[src/rtl/rr_sel_4_pkg.sv]
// Shared types and constants for the 4-way round-robin grant scheduler.
package rr_sel_4_pkg;

  typedef enum logic {
    IDLE  = 1'b0,
    GRANT = 1'b1
  } state_t;

  localparam int IW = 2;
  localparam logic [IW-1:0] RST_PTR = 2'd3;

  // Modulo-4 rotation of an index; the natural 2-bit wrap does the mod.
  function automatic logic [IW-1:0] rot_idx(input logic [IW-1:0] base,
                                            input logic [IW-1:0] off);
    return base + off;
  endfunction

endpackage

[src/rtl/rr_sel_4_pick.sv]
// Rotating-priority picker: first set request after 'last', wrapping, with 'last' itself lowest.
module rr_pick_4
  import rr_sel_4_pkg::*;
(
  input  logic [3:0]    req,
  input  logic [IW-1:0] last,
  output logic [IW-1:0] idx,
  output logic          any
);

  logic [IW-1:0] w_cand;

  // Scan from lowest to highest priority so the highest-priority hit is written last.
  always_comb begin
    idx    = last;
    any    = 1'b0;
    w_cand = last;
    for (int k = 3; k >= 0; k--) begin
      w_cand = rot_idx(last, IW'(k + 1));
      if (req[w_cand]) begin
        idx = w_cand;
        any = 1'b1;
      end else begin
        idx = idx;
        any = any;
      end
    end
  end

endmodule

[src/rtl/rr_sel_4.sv]
// Round-robin scheduler driving a 2-to-4 decoder: bounded grant length, one dead cycle between grants.
module rr_sel_4
  import rr_sel_4_pkg::*;
#(
  parameter int HOLD_MAX = 8,
  parameter int CW       = 4
) (
  input  logic       clk,
  input  logic       rst,
  input  logic [3:0] req,
  input  logic       rel,
  output logic       E,
  output logic       S1,
  output logic       S0,
  output logic       tmo
);

  localparam logic [CW-1:0] HM = CW'(HOLD_MAX);

  state_t        r_state, w_state_nx;
  logic [CW-1:0] r_cnt, w_cnt_nx;
  logic [IW-1:0] r_idx, w_idx_nx;
  logic [IW-1:0] r_last, w_last_nx;
  logic          r_tmo, w_tmo_nx;
  logic [IW-1:0] w_pick;
  logic          w_any;
  logic          w_timeout;
  logic          w_drop;
  logic          w_release;

  rr_pick_4 u_pick (
    .req  (req),
    .last (r_last),
    .idx  (w_pick),
    .any  (w_any)
  );

  assign w_timeout = (r_cnt == HM);
  assign w_drop    = ~req[r_idx];
  assign w_release = rel | w_drop | w_timeout;

  // State, counter, pointer and output registers.
  always_ff @(posedge clk or posedge rst) begin
    if (rst) begin
      r_state <= IDLE;
      r_cnt   <= '0;
      r_idx   <= 2'd0;
      r_last  <= RST_PTR;
      r_tmo   <= 1'b0;
    end else begin
      r_state <= w_state_nx;
      r_cnt   <= w_cnt_nx;
      r_idx   <= w_idx_nx;
      r_last  <= w_last_nx;
      r_tmo   <= w_tmo_nx;
    end
  end

  // Next-state logic: grant on any request, release on rel / dropped request / hold limit.
  always_comb begin
    w_state_nx = r_state;
    w_cnt_nx   = r_cnt;
    w_idx_nx   = r_idx;
    w_last_nx  = r_last;
    case (r_state)
      IDLE: begin
        if (w_any) begin
          w_state_nx = GRANT;
          w_cnt_nx   = CW'(1);
          w_idx_nx   = w_pick;
        end else begin
          w_state_nx = IDLE;
        end
      end
      GRANT: begin
        if (w_release) begin
          w_state_nx = IDLE;
          w_cnt_nx   = '0;
          w_last_nx  = r_idx;
        end else begin
          w_cnt_nx = r_cnt + CW'(1);
        end
      end
      default: begin
        w_state_nx = IDLE;
        w_cnt_nx   = '0;
      end
    endcase
  end

  // Timeout pulse only when the hold limit is the sole reason for the release.
  always_comb begin
    if (r_state == GRANT) begin
      w_tmo_nx = w_timeout & ~rel & ~w_drop;
    end else begin
      w_tmo_nx = 1'b0;
    end
  end

  assign E   = (r_state == GRANT);
  assign S1  = r_idx[1];
  assign S0  = r_idx[0];
  assign tmo = r_tmo;

endmodule

[config.mk]
export PLATFORM = ihp-sg13g2
export DESIGN_NAME = rr_sel_4
export DESIGN_NICKNAME = d
export VERILOG_FILES = /design/src/rtl/rr_sel_4_pkg.sv /design/src/rtl/rr_sel_4_pick.sv /design/src/rtl/rr_sel_4.sv
export SDC_FILE = /design/constraint.sdc
export NUM_CORES = 1
export LEC_CHECK = 0
export BUFFER_PORTS_ARGS = -buffer_cell sg13g2_buf_2
export CAP_MARGIN = 10
export CELL_PAD_IN_SITES_DETAIL_PLACEMENT = 0
export CELL_PAD_IN_SITES_GLOBAL_PLACEMENT = 1
export CORE_AREA = 22 22 85 88
export DETAILED_ROUTE_END_ITERATION = 12
export DIE_AREA = 0 0 107 110
export PLACE_DENSITY = 0.54
export SLEW_MARGIN = 20
export SYNTH_ARGS = -nofsm -noshare
export SYNTH_HDL_FRONTEND = slang
export SYNTH_SLANG_ARGS = --single-unit
[constraint.sdc]
create_clock -name clk -period 2.6 [get_ports clk]
set_input_delay 0.26 -clock clk [delete_from_list [all_inputs] [get_ports clk]]
set_output_delay 0.26 -clock clk [all_outputs]
set_load 0.02 [all_outputs]
==> After elaboration in Yosys (flattened, before gate mapping) <==
Cells that the tools add are included.
{ "word_totals": {"reg_bits": 10, "out_inout_bits": 4} }
{ "classes": {"reduce_logical": 2, "n_mux": 24, "n_lt_le_gt_ge": 5, "eq_ne": 2, "n_bitwise": 7, "add_sub_neg": 4} }
{ "op_table": {"columns": ["operator", "count"], "rows": [
  ["< comparator 2 x 3 -> 1 bit (second input constant)", 5],
  ["two-way mux 1 bit", 12],
  ["binary-select mux 1 bit (select 2 bit)", 5],
  ["two-way mux 4 bit", 2],
  ["case mux 4 bit (2 select lines)", 1],
  ["two-way mux 2 bit", 3],
  ["adder 2 bit (second input constant)", 2],
  ["adder 4 x 1 -> 4 bit (second input constant)", 1],
  ["== test 4 bit (second input constant)", 1],
  ["AND reduction 2 bit", 2],
  ["inverter 1 bit", 3],
  ["adder 2 x 1 -> 2 bit (second input constant)", 1],
  ["bitwise AND 1 bit", 2],
  ["inequality test 2 x 1 -> 1 bit (second input constant)", 1],
  ["bitwise OR 1 bit", 2],
  ["case mux 1 bit (2 select lines)", 1]
]} }

==> Logic depth before layout (Yosys ltp) <==
Gate-level depths: netlist of run 1.
{ "logic_depth": {"depth_word": 8, "depth_mapped": 5, "depth_no_buf": 4} }

==> Hierarchy <==
From an unflattened synthesis of run 1, not the netlist that was laid out.
{ "hier_totals": {"hier_cells": 68, "area_unflattened_um2": 1094.0} }
{ "by_module_without_submodules": {"columns": ["mod", "area_each_um2", "instances", "cells_per_inst"], "rows": [
  ["rr_sel_4", 939.8, 1, 54],
  ["rr_pick_4", 154.2, 1, 14]
]} }

==> Worst setup path after synthesis of run 1 <==
Ideal clock, no wire load.
{ "synth_path": {"path_kind": "flip-flop to flip-flop", "start": "reg r_idx[1]", "end": "reg r_last[1]", "t_required_ps": 2481, "setup_time_ps": 119, "stages_incl_launch_ff": 6, "setup_slack_ps": 1611, "arrival_ps": 870, "cell_sequence": "dfrbpq_1 -> mux2_1 -> a22oi_1 -> buf_4 -> o21ai_1 -> mux2_1"} }
{ "synth_between": {"elab_chain_len": 6} }
{ "synth_rtl": {"columns": ["item", "line", "rtl"], "rows": [
  ["from (decl)", "rr_sel_4.sv:22", "logic [IW-1:0] r_idx, w_idx_nx;"],
  ["from (signal assigned)", "rr_sel_4.sv:53", "r_idx <= w_idx_nx;"],
  ["binary-select mux 1 bit (select 2 bit)", "rr_sel_4.sv:39", "assign w_drop = ~req[r_idx];"],
  ["two-way mux 1 bit (implied by the code)", "rr_sel_4.sv:39", null],
  ["inverter 1 bit", "rr_sel_4.sv:39", null],
  ["bitwise OR 1 bit (2 in a row)", "rr_sel_4.sv:40", "assign w_release = rel | w_drop | w_timeout;"],
  ["AND reduction 2 bit (no line)", null, null],
  ["to (signal assigned)", "rr_sel_4.sv:54", "r_last <= w_last_nx;"],
  ["to (decl)", "rr_sel_4.sv:23", "logic [IW-1:0] r_last, w_last_nx;"]
]} }
Several ways; a longest one is shown, not always the timed one. The select of a mux whose other input is x is not followed.
A chain may end at the register's enable or synchronous reset.

==> Final worst setup path of run 1 <==
{ "layout_path": {"start": "reg r_idx[1]", "end": "reg r_cnt[3]"} }
{ "layout_between": {"elab_chain_len": 7} }
{ "layout_rtl": {"columns": ["item", "line", "rtl"], "rows": [
  ["binary-select mux 1 bit (select 2 bit)", "rr_sel_4.sv:39", null],
  ["two-way mux 1 bit (implied by the code)", "rr_sel_4.sv:39", null],
  ["inverter 1 bit", "rr_sel_4.sv:39", null],
  ["bitwise OR 1 bit (2 in a row)", "rr_sel_4.sv:40", null],
  ["two-way mux 4 bit", "rr_sel_4.sv:76", "if (w_release) begin"],
  ["case mux 4 bit (2 select lines)", "rr_sel_4.sv:65", "case (r_state)"],
  ["to (signal assigned)", "rr_sel_4.sv:52", "r_cnt <= w_cnt_nx;"],
  ["to (decl)", "rr_sel_4.sv:21", "logic [CW-1:0] r_cnt, w_cnt_nx;"]
]} }
Every way passes these cells. The select of a mux whose other input is x is not followed.

==> results of run 1 <==
==> path summary, 6_finish.rpt <==
| check | slack [ns] | cells past startpoint | from | to |
|---|---|---|---|---|
| setup reg to reg | 1.56 | 5 | r_idx[1] | r_cnt[3] |
| setup / recovery | 1.56 | 5 | r_idx[1] | r_cnt[3] |
| max in group asynchronous | 1.98 | 3 | rst | r_cnt[2] |
| hold reg to reg | 0.32 | 2 | r_cnt[3] | r_cnt[3] |
| hold / removal | 0.32 | 2 | r_cnt[3] | r_cnt[3] |
| min in group asynchronous | 0.37 | 2 | rst | r_idx[1] |
==> metal layers <==
metal,routed length [um],up-vias
Metal1,-,282
Metal2,1110,213
Metal3,917,6
Metal4,32,0
Metal5,0,-
==> sequential cells by signal, indices dropped and copies added, names as in the netlist <==
name	flops
E	1
r_cnt	4
r_idx	2
r_last	2
tmo	1
==> per-stage QoR <==
step	instances	setup slack [ns]	util
after CTS	84	1.54	0.303
after floorplan	70	1.61	-
after global routing	84	1.46	0.303
after global placement	81	1.52	0.296
final	84	1.56	0.303
after detailed placement	81	1.50	0.296
==> synth_stat cells (4+ instances only) <==
cell,count
inv_1,11
dfrbpq_1,10
o21ai_1,6
mux2_1,5
nand2_1,5
nor2_1,5
or4_2,5
nor3_1,4
==> power by group <==
group | internal, mW | switching [mW]
Combinational | 0.0926 | 0.0882
Sequential | 0.288 | 0.0546
Clock | 0.0230 | 0.0335
==> critical path, delay by kind of cell (launching register included) <==
kind / cells / cell delay, ns
buf+inv: 1 / 0.18
flops: 1 / 0.24
simple gates: 2 / 0.21
mux: 1 / 0.19
compound gates: 1 / 0.11
==> area by class of cell <==
cell class	count	area, um2	share of cell area
flip-flops and latches	10	490	0.400
inverters	11	59.9	0.0489
multi-input cells	48	543	0.443
clock buffers	3	27.2	0.0222
repair buffers	12	105	0.0859
==> kinds of logic after synthesis <==
family | count (synthesis) | share of synthesized area
flops | 10 | 0.443
compound gates | 12 | 0.110
buf+inv | 12 | 0.0672
simple gates | 31 | 0.298
mux | 5 | 0.0820
==> impl_metrics.json, run 1 <==
{
  "outcome": "finished clean",
  "drt_wl_total_um": 2060,
  "min_period_over_period": 0.401,
  "cts_resized": 0,
  "htreeDepth": 1,
  "grt_pass1_wl_um": 3300,
  "critPathLaunchType": "register",
  "finalCriticalPeriod_ns": 1.04,
  "via_count": 501,
  "gp_congestion": 0.464,
  "fillers": 278,
  "path_clk_slew_ns": 0.06,
  "synth_top_area_frac": 0.443,
  "fin_tns_setup_ns": 0,
  "fin_area_mm2": 0.00122,
  "cts_buffer_depth": 2,
  "diodes": 0,
  "hold_ws_ns": 0.323,
  "metal3_usage": 0.0408,
  "yosysUniqueCellTypes": 22,
  "firstDrtPassIters": 4,
  "grt.overflow.total": 0,
  "die_area_mm2": 0.0118,
  "ir_worst_vdd_mv": 1.10,
  "yosys.area.top_type": "dfrbpq_1",
  "cts_root_buffer": "buf_2",
  "fp.coreArea_mm2": 0.00404,
  "cts_setup_buffers": 0,
  "dp_hpwl_um": 1570,
  "totalPowerFinal_mw": 0.580,
  "cp_cell_sequence": "mux2_1, a22oi_1, buf_1, or4_2, nand3_1",
  "maxCapViolCount": 0,
  "wl_per_cell_um": 24.5,
  "syn_nets": 77,
  "tightest_slew_ns": 0.201,
  "finalHoldViolCount": 0,
  "clk_latency_ns": 0.17,
  "cp_slowest_cell": "dfrbpq_1",
  "metal4_usage": 0,
  "cts_tree": "done",
  "synth-seq-area-share": 0.443,
  "ys.flop_type": "dfrbpq_1",
  "antenna_found_initial": 0,
  "drcViolationCount": 0,
  "placed_area_mm2": 0.00120,
  "rsz0062_at_grt": "false",
  "layout_common_cells": "buf_2 (13), inv_1 (11), dfrbpq_1 (10)",
  "crit_required_ns": 2.65,
  "pwr_density_cell_mw_per_mm2": 473,
  "worst_ep_arrival_time_ns": 1.09,
  "yosys_register_bits": 10,
  "n_tap_cell": 0,
  "final_common_cell": "buf_2",
  "synth_area_per_cell_um2": 15.8,
  "synth_area_mm2": 0.00111,
  "synth_area_leaders": "dfrbpq_1 (44%), mux2_1 (8.2%), or4_2 (7.4%), inv_1 (5.4%), o21ai_1 (4.9%)",
  "syn2layout_area_growth_pct": 10.7,
  "hp-class": "register to register",
  "ant_nets": 0,
  "slew_viol_final": 0,
  "netlist_instances": 70,
  "rows": 17,
  "start_util": 0.274,
  "fin_nets": 93,
  "max_freq_mhz": 959,
  "grt_pass1_vias": 535,
  "io_buffer_count": 10,
  "fin_skew_ns": 0.00797,
  "grt_use_metal2": 0.0694,
  "grt_max_degree": 9,
  "endpoint_kind": "register",
  "drv_fanout": 0,
  "yosysWarnings": 1,
  "postCtsHoldBufs": 0,
  "cts_made_buffers": 3,
  "path_class": "register to register",
  "grt-busiest-layer": "Metal2",
  "via_per_inst": 5.96,
  "track_usage": 0.0268,
  "die_h_um": 110,
  "drive_gt1_frac": 0.238,
  "slowest_delay_ns": 0.24,
  "pin_count": 11,
  "p_leak_nw": 179,
  "maxSlewHeadroom": 0.920,
  "clkSinkCount": 10,
  "drtIter0Drc": 14,
  "crit_fanout": 8,
  "die_w_um": 107,
  "setup_violations": 0
}
Note: power is estimated with default switching activity, not from simulation.
==> run 2, diff against run 1 <==
==> constraint.sdc (replaced) <==
create_clock -name clk -period 1.02 [get_ports clk]
set_input_delay 0.102 -clock clk [delete_from_list [all_inputs] [get_ports clk]]
set_output_delay 0.102 -clock clk [all_outputs]
set_load 0.02 [all_outputs]
==> run 2 against run 1 <==
  * Total power rose to 2.6 times the previous value
  * Critical path depth unchanged
  * Register-to-register slack worse by 1.5 ns
  * Final area up 1.6%
  * Wire length down 1.8%
  * Hold slack worse by 0.097 ns
  * Critical endpoint unchanged
  * Largest power group unchanged
==> impl_metrics.json, run 2 (synthesized netlist as in run 1, its figures left out) <==
{
  "cp_cell_sequence": "mux2_1, a22oi_1, buf_2, or4_2, nand3_1",
  "die_w_um": 107,
  "tightest_slew_ns": 0.194,
  "rows": 17,
  "pwr_density_cell_mw_per_mm2": 1200,
  "fin_tns_setup_ns": 0,
  "rr_startpoint": "r_idx[1]",
  "p_leak_nw": 177,
  "fin_area_mm2": 0.00124,
  "syn2layout_area_growth_pct": 12.5,
  "drcViolationCount": 0,
  "largest_registers": "r_cnt (4), r_idx (2), r_last (2)",
  "critPathLaunchType": "register",
  "track_usage": 0.0258,
  "hold_ws_ns": 0.226,
  "path_delay_family": "simple AND/OR/NAND/NOR gates",
  "dp_hpwl_um": 1560,
  "setup_violations": 0,
  "outcome": "finished clean",
  "r2r-end": "r_cnt[3]",
  "holdPathStages": 4,
  "hp-class": "primary input to register",
  "die_area_mm2": 0.0118,
  "maxSlewHeadroom": 0.922,
  "cp_num_cells": 5,
  "clkSinkCount": 10,
  "worst_ep_arrival_time_ns": 0.98,
  "drtIter0Drc": 13,
  "diodes": 0,
  "grt_max_degree": 9,
  "start_util": 0.274,
  "gp_congestion": 0.472,
  "min_period_over_period": 0.923,
  "grt.overflow.total": 0,
  "cp_num_buf_inv": 1,
  "cts_tree": "done",
  "cts_root_buffer": "buf_2",
  "wl_metal2_um": 1020,
  "endpoint_kind": "register",
  "htreeDepth": 1,
  "cts_buffer_depth": 2,
  "final_common_cell": "buf_2",
  "crit_fanout": 8,
  "clk_latency_ns": 0.16,
  "antenna_found_initial": 0,
  "placed_area_mm2": 0.00121,
  "maxCapViolCount": 0,
  "min_from": "req[0]",
  "rr_worst_depth": 5,
  "wl_metal4_um": 20,
  "slowest_delay_ns": 0.23,
  "dp.cells": 83,
  "ant_nets": 0,
  "wl_metal3_um": 984,
  "firstDrtPassIters": 3,
  "drive_gt1_frac": 0.267,
  "grt_pass1_wl_um": 3400,
  "utilization": 0.308,
  "whs_endpoint": "r_idx[0]",
  "via_per_inst": 6.05,
  "drv_fanout": 0,
  "pin_count": 11,
  "path_class": "register to register",
  "top_register": "r_cnt",
  "drt_wl_total_um": 2020,
  "cts_setup_buffers": 0,
  "cts_made_buffers": 3,
  "largest_reg_flops": 4,
  "wl_per_cell_um": 23.5,
  "grt_pass1_vias": 550,
  "finalCriticalPeriod_ns": 0.941,
  "max_freq_mhz": 1060,
  "n_tap_cell": 0,
  "via_count": 520,
  "io_buffer_count": 10,
  "cp_slowest_cell": "or4_2",
  "cts_resized": 0,
  "die_h_um": 110,
  "finalHoldViolCount": 0,
  "slew_viol_final": 0,
  "postCtsHoldBufs": 0,
  "rrSetupSlack_ns": 0.08,
  "ir_worst_vdd_mv": 5.31,
  "rsz0062_at_grt": "false",
  "path_clk_slew_ns": 0.06,
  "crit_required_ns": 1.06,
  "fp.coreArea_mm2": 0.00404,
  "fin_nets": 95,
  "layout_common_cells": "buf_2 (14), inv_1 (11), dfrbpq_1 (8)",
  "layout.cells.non_filler": 86,
  "fin_skew_ns": 0.00247
}
-- run 2: changes by cell type in the layout (fill, tap and decap cells not counted), sizes merged --
cell,change
buf,+2
-- run 2: routing by layer --
metal | share of wire | global-route usage | up-vias
Metal5 | 0 | 0 | -
Metal4 | 0.0099 | 0 | 0
Metal1 | - | - | 284
Metal2 | 0.50 | 0.0605 | 230
Metal3 | 0.49 | 0.0443 | 6
-- run 2: power by group --
group	total [mW]	switching (mW)	internal, mW
combinational	0.503	0.252	0.252
sequential	0.858	0.117	0.741
clock	0.134	0.0758	0.0584
total	1.50	0.445	1.05
-- run 2: layout make-up --
| class | count | area [um2] |
|---|---|---|
| Timing Repair Buffer | 14 | 122 |
| Multi-Input combinational cell | 48 | 543 |
| Inverter | 11 | 59.9 |
| Clock buffer | 3 | 27.2 |
| Sequential cell | 10 | 494 |
| Fill cell | 286 | 2800 |
-- run 2: worst max path at each step --
stage	startpoint	endpoint	slack (ns)
after detailed placement	r_idx[1]	r_cnt[3]	0.04
after CTS	r_idx[1]	r_cnt[3]	0.03
after global routing	r_idx[1]	r_cnt[3]	0.01
final	r_idx[1]	r_cnt[3]	0.08
after floorplan	r_idx[1]	r_last[1]	0.03
after global placement	r_idx[0]	r_cnt[3]	0.07
-- run 2: stage by stage --
step	power [mW]	setup WS, ns
floorplan	1.20	0.0313
global placement	1.37	0.0727
detailed placement	1.36	0.0420
CTS	1.50	0.0300
global route	1.60	0.0110
finish	1.50	0.0789
-- run 2: worst register-to-register path, delay by kind of cell (launching register included) --
family / cells / stage delay (ns)
flops: 1 / 0.20
mux: 1 / 0.13
buf+inv: 1 / 0.13
compound gates: 1 / 0.08
simple gates: 2 / 0.28
==> run 3, diff against run 2 <==
==> constraint.sdc (replaced) <==
create_clock -name clk -period 1 [get_ports clk]
set_input_delay 0.1 -clock clk [delete_from_list [all_inputs] [get_ports clk]]
set_output_delay 0.1 -clock clk [all_outputs]
set_load 0.02 [all_outputs]
==> run 3 against run 2 <==
  * Final cell count up 3.5%
  * Die area unchanged
  * Critical path depth unchanged
  * Setup slack worse by 0.028 ns
  * First-iteration DRC count up 54%
  * Flip-flop and latch count unchanged
  * Combinational power up 5.8%
  * Via count up 3.5%
  * Core utilization up 0.54 points
  * Clock power up 3%
  * Largest cell class unchanged
==> impl_metrics.json, run 3 (synthesized netlist as in run 1, its figures left out) <==
{
  "tightest_slew_ns": 0.193,
  "pwr-share-clk": 0.089,
  "largest_reg_flops": 4,
  "grt_use_metal2": 0.0699,
  "grt_pass1_vias": 527,
  "switching_share": 0.298,
  "rsz0062_at_grt": "false",
  "internal_power_mw": 1.08,
  "via_per_inst": 6.04,
  "top_register": "r_cnt",
  "antenna_found_initial": 0,
  "setup_ws_ns": 0.0511,
  "p_comb_frac": 0.345,
  "pin_count": 11,
  "worst_ep_arrival_time_ns": 0.99,
  "fp.coreArea_mm2": 0.00404,
  "rr_startpoint": "r_idx[1]",
  "pwr_density_cell_mw_per_mm2": 1220,
  "metal4_usage": 0,
  "largest_registers": "r_cnt (4), r_idx (2), r_last (2)",
  "via_count": 538,
  "grt_pass1_wl_um": 3360,
  "htreeDepth": 1,
  "cts_root_buffer": "buf_2",
  "wl_per_cell_um": 22.7,
  "outcome": "finished clean",
  "finalCriticalPeriod_ns": 0.949,
  "layout_common_cells": "buf_2 (14), inv_1 (11), dfrbpq_1 (8)",
  "slowest_delay_ns": 0.23,
  "dp_hpwl_um": 1540,
  "gp_congestion": 0.464,
  "min_from": "req[0]",
  "endpoint_kind": "register",
  "r2r-end": "r_cnt[3]",
  "whs_endpoint": "r_idx[0]",
  "fin_skew_ns": 0.00236,
  "drt_wl_total_um": 2020,
  "grt.overflow.total": 0,
  "seqPwrFrac": 0.566,
  "crit_required_ns": 1.04,
  "crit_fanout": 8,
  "path_clk_slew_ns": 0.06,
  "ir_worst_vdd_mv": 5.60,
  "cp_slowest_cell": "or4_2",
  "finalHoldViolCount": 0,
  "critPathLaunchType": "register",
  "clk_latency_ns": 0.16,
  "max_freq_mhz": 1050,
  "cts_buffer_depth": 2,
  "cts_made_buffers": 3,
  "drcViolationCount": 0,
  "cp_cell_sequence": "mux2_1, a22oi_1, buf_2, or4_2, nand3_1",
  "setup_violations": 0,
  "hold_ws_ns": 0.236,
  "fin_tns_setup_ns": 0,
  "syn2layout_area_growth_pct": 14.4,
  "drv_fanout": 0,
  "firstDrtPassIters": 2,
  "start_util": 0.274,
  "final_common_cell": "buf_2",
  "drtIter0Drc": 20,
  "diodes": 0,
  "hp-class": "primary input to register",
  "rrSetupSlack_ns": 0.05,
  "fin_nets": 98,
  "layout.cells.non_filler": 89,
  "min_period_over_period": 0.949,
  "die_h_um": 110,
  "p_leak_nw": 176,
  "grt-busiest-layer": "Metal2",
  "path_class": "register to register",
  "track_usage": 0.0267,
  "n_tap_cell": 0,
  "p_sw_mw": 0.460,
  "rr_worst_depth": 5,
  "cts_tree": "done",
  "holdPathStages": 4,
  "rows": 17,
  "maxSlewHeadroom": 0.923,
  "grt_max_degree": 9,
  "metal3_usage": 0.0401,
  "dp.cells": 83,
  "maxCapViolCount": 0,
  "slew_viol_final": 0,
  "clkSinkCount": 10,
  "drive_gt1_frac": 0.258,
  "die_w_um": 107,
  "place_ws_ns": 0.0464,
  "io_buffer_count": 10,
  "die_area_mm2": 0.0118,
  "ant_nets": 0
}
[run 3: routing by layer]
layer   up-vias  wire length (um)
Metal4        0                39
Metal5        -                 0
Metal1      292                 -
Metal2      241              1030
Metal3        5               948
[run 3: critical path: cells and delay by family, from the launching register on]
family                 cells  cell delay, ns
AO/OA/AOI/OAI              1            0.08
buffers and inverters      1            0.13
flip-flops                 1            0.20
multiplexers               1            0.14
AND/OR/NAND/NOR            2            0.28
[run 3: cell type report]
class	count	area (um2)
multi-input cells	48	543
repair buffers	17	143
inverters	11	59.9
flip-flops and latches	10	494
clock buffers	3	27.2
fillers	283	2770
[run 3: power by group through the flow]
stage	registers, mW	clock network [mW]	logic (mW)
finish	0.873	0.138	0.532
CTS	0.871	0.144	0.509
detailed placement	0.885	0	0.502
global route	0.899	0.159	0.595
global placement	0.882	0	0.514
floorplan	0.890	0	0.336
[run 3: how the worst max path moves through the flow]
stage / startpoint / end / slack, ns
5_1_grt: r_idx[1] / r_cnt[3] / 0.006
6_report: r_idx[1] / r_cnt[3] / 0.05
4_1_cts: r_idx[1] / r_cnt[3] / 0.02
3_5_place_dp: r_idx[1] / r_cnt[3] / 0.05
3_3_place_gp: r_idx[1] / r_cnt[3] / 0.07
2_1_floorplan: r_idx[1] / r_last[1] / 0.01
[run 3: per-stage QoR]
step / power, mW / util / instance area (um2)
6_report: 1.54 / 0.313 / 1270
5_1_grt: 1.65 / 0.313 / 1270
4_1_cts: 1.53 / 0.307 / 1240
3_5_place_dp: 1.39 / 0.300 / 1210
3_3_place_gp: 1.40 / 0.300 / 1210
2_1_floorplan: 1.23 / - / 1110
[run 3: what timing repair did]
item | in CTS | in global routing
gates resized for setup | 0 | 2
setup buffers | 0 | 3
hold endpoints to repair | 0 | 0
hold buffers | 0 | 0
endpoints found under the setup margin | 0 | 4
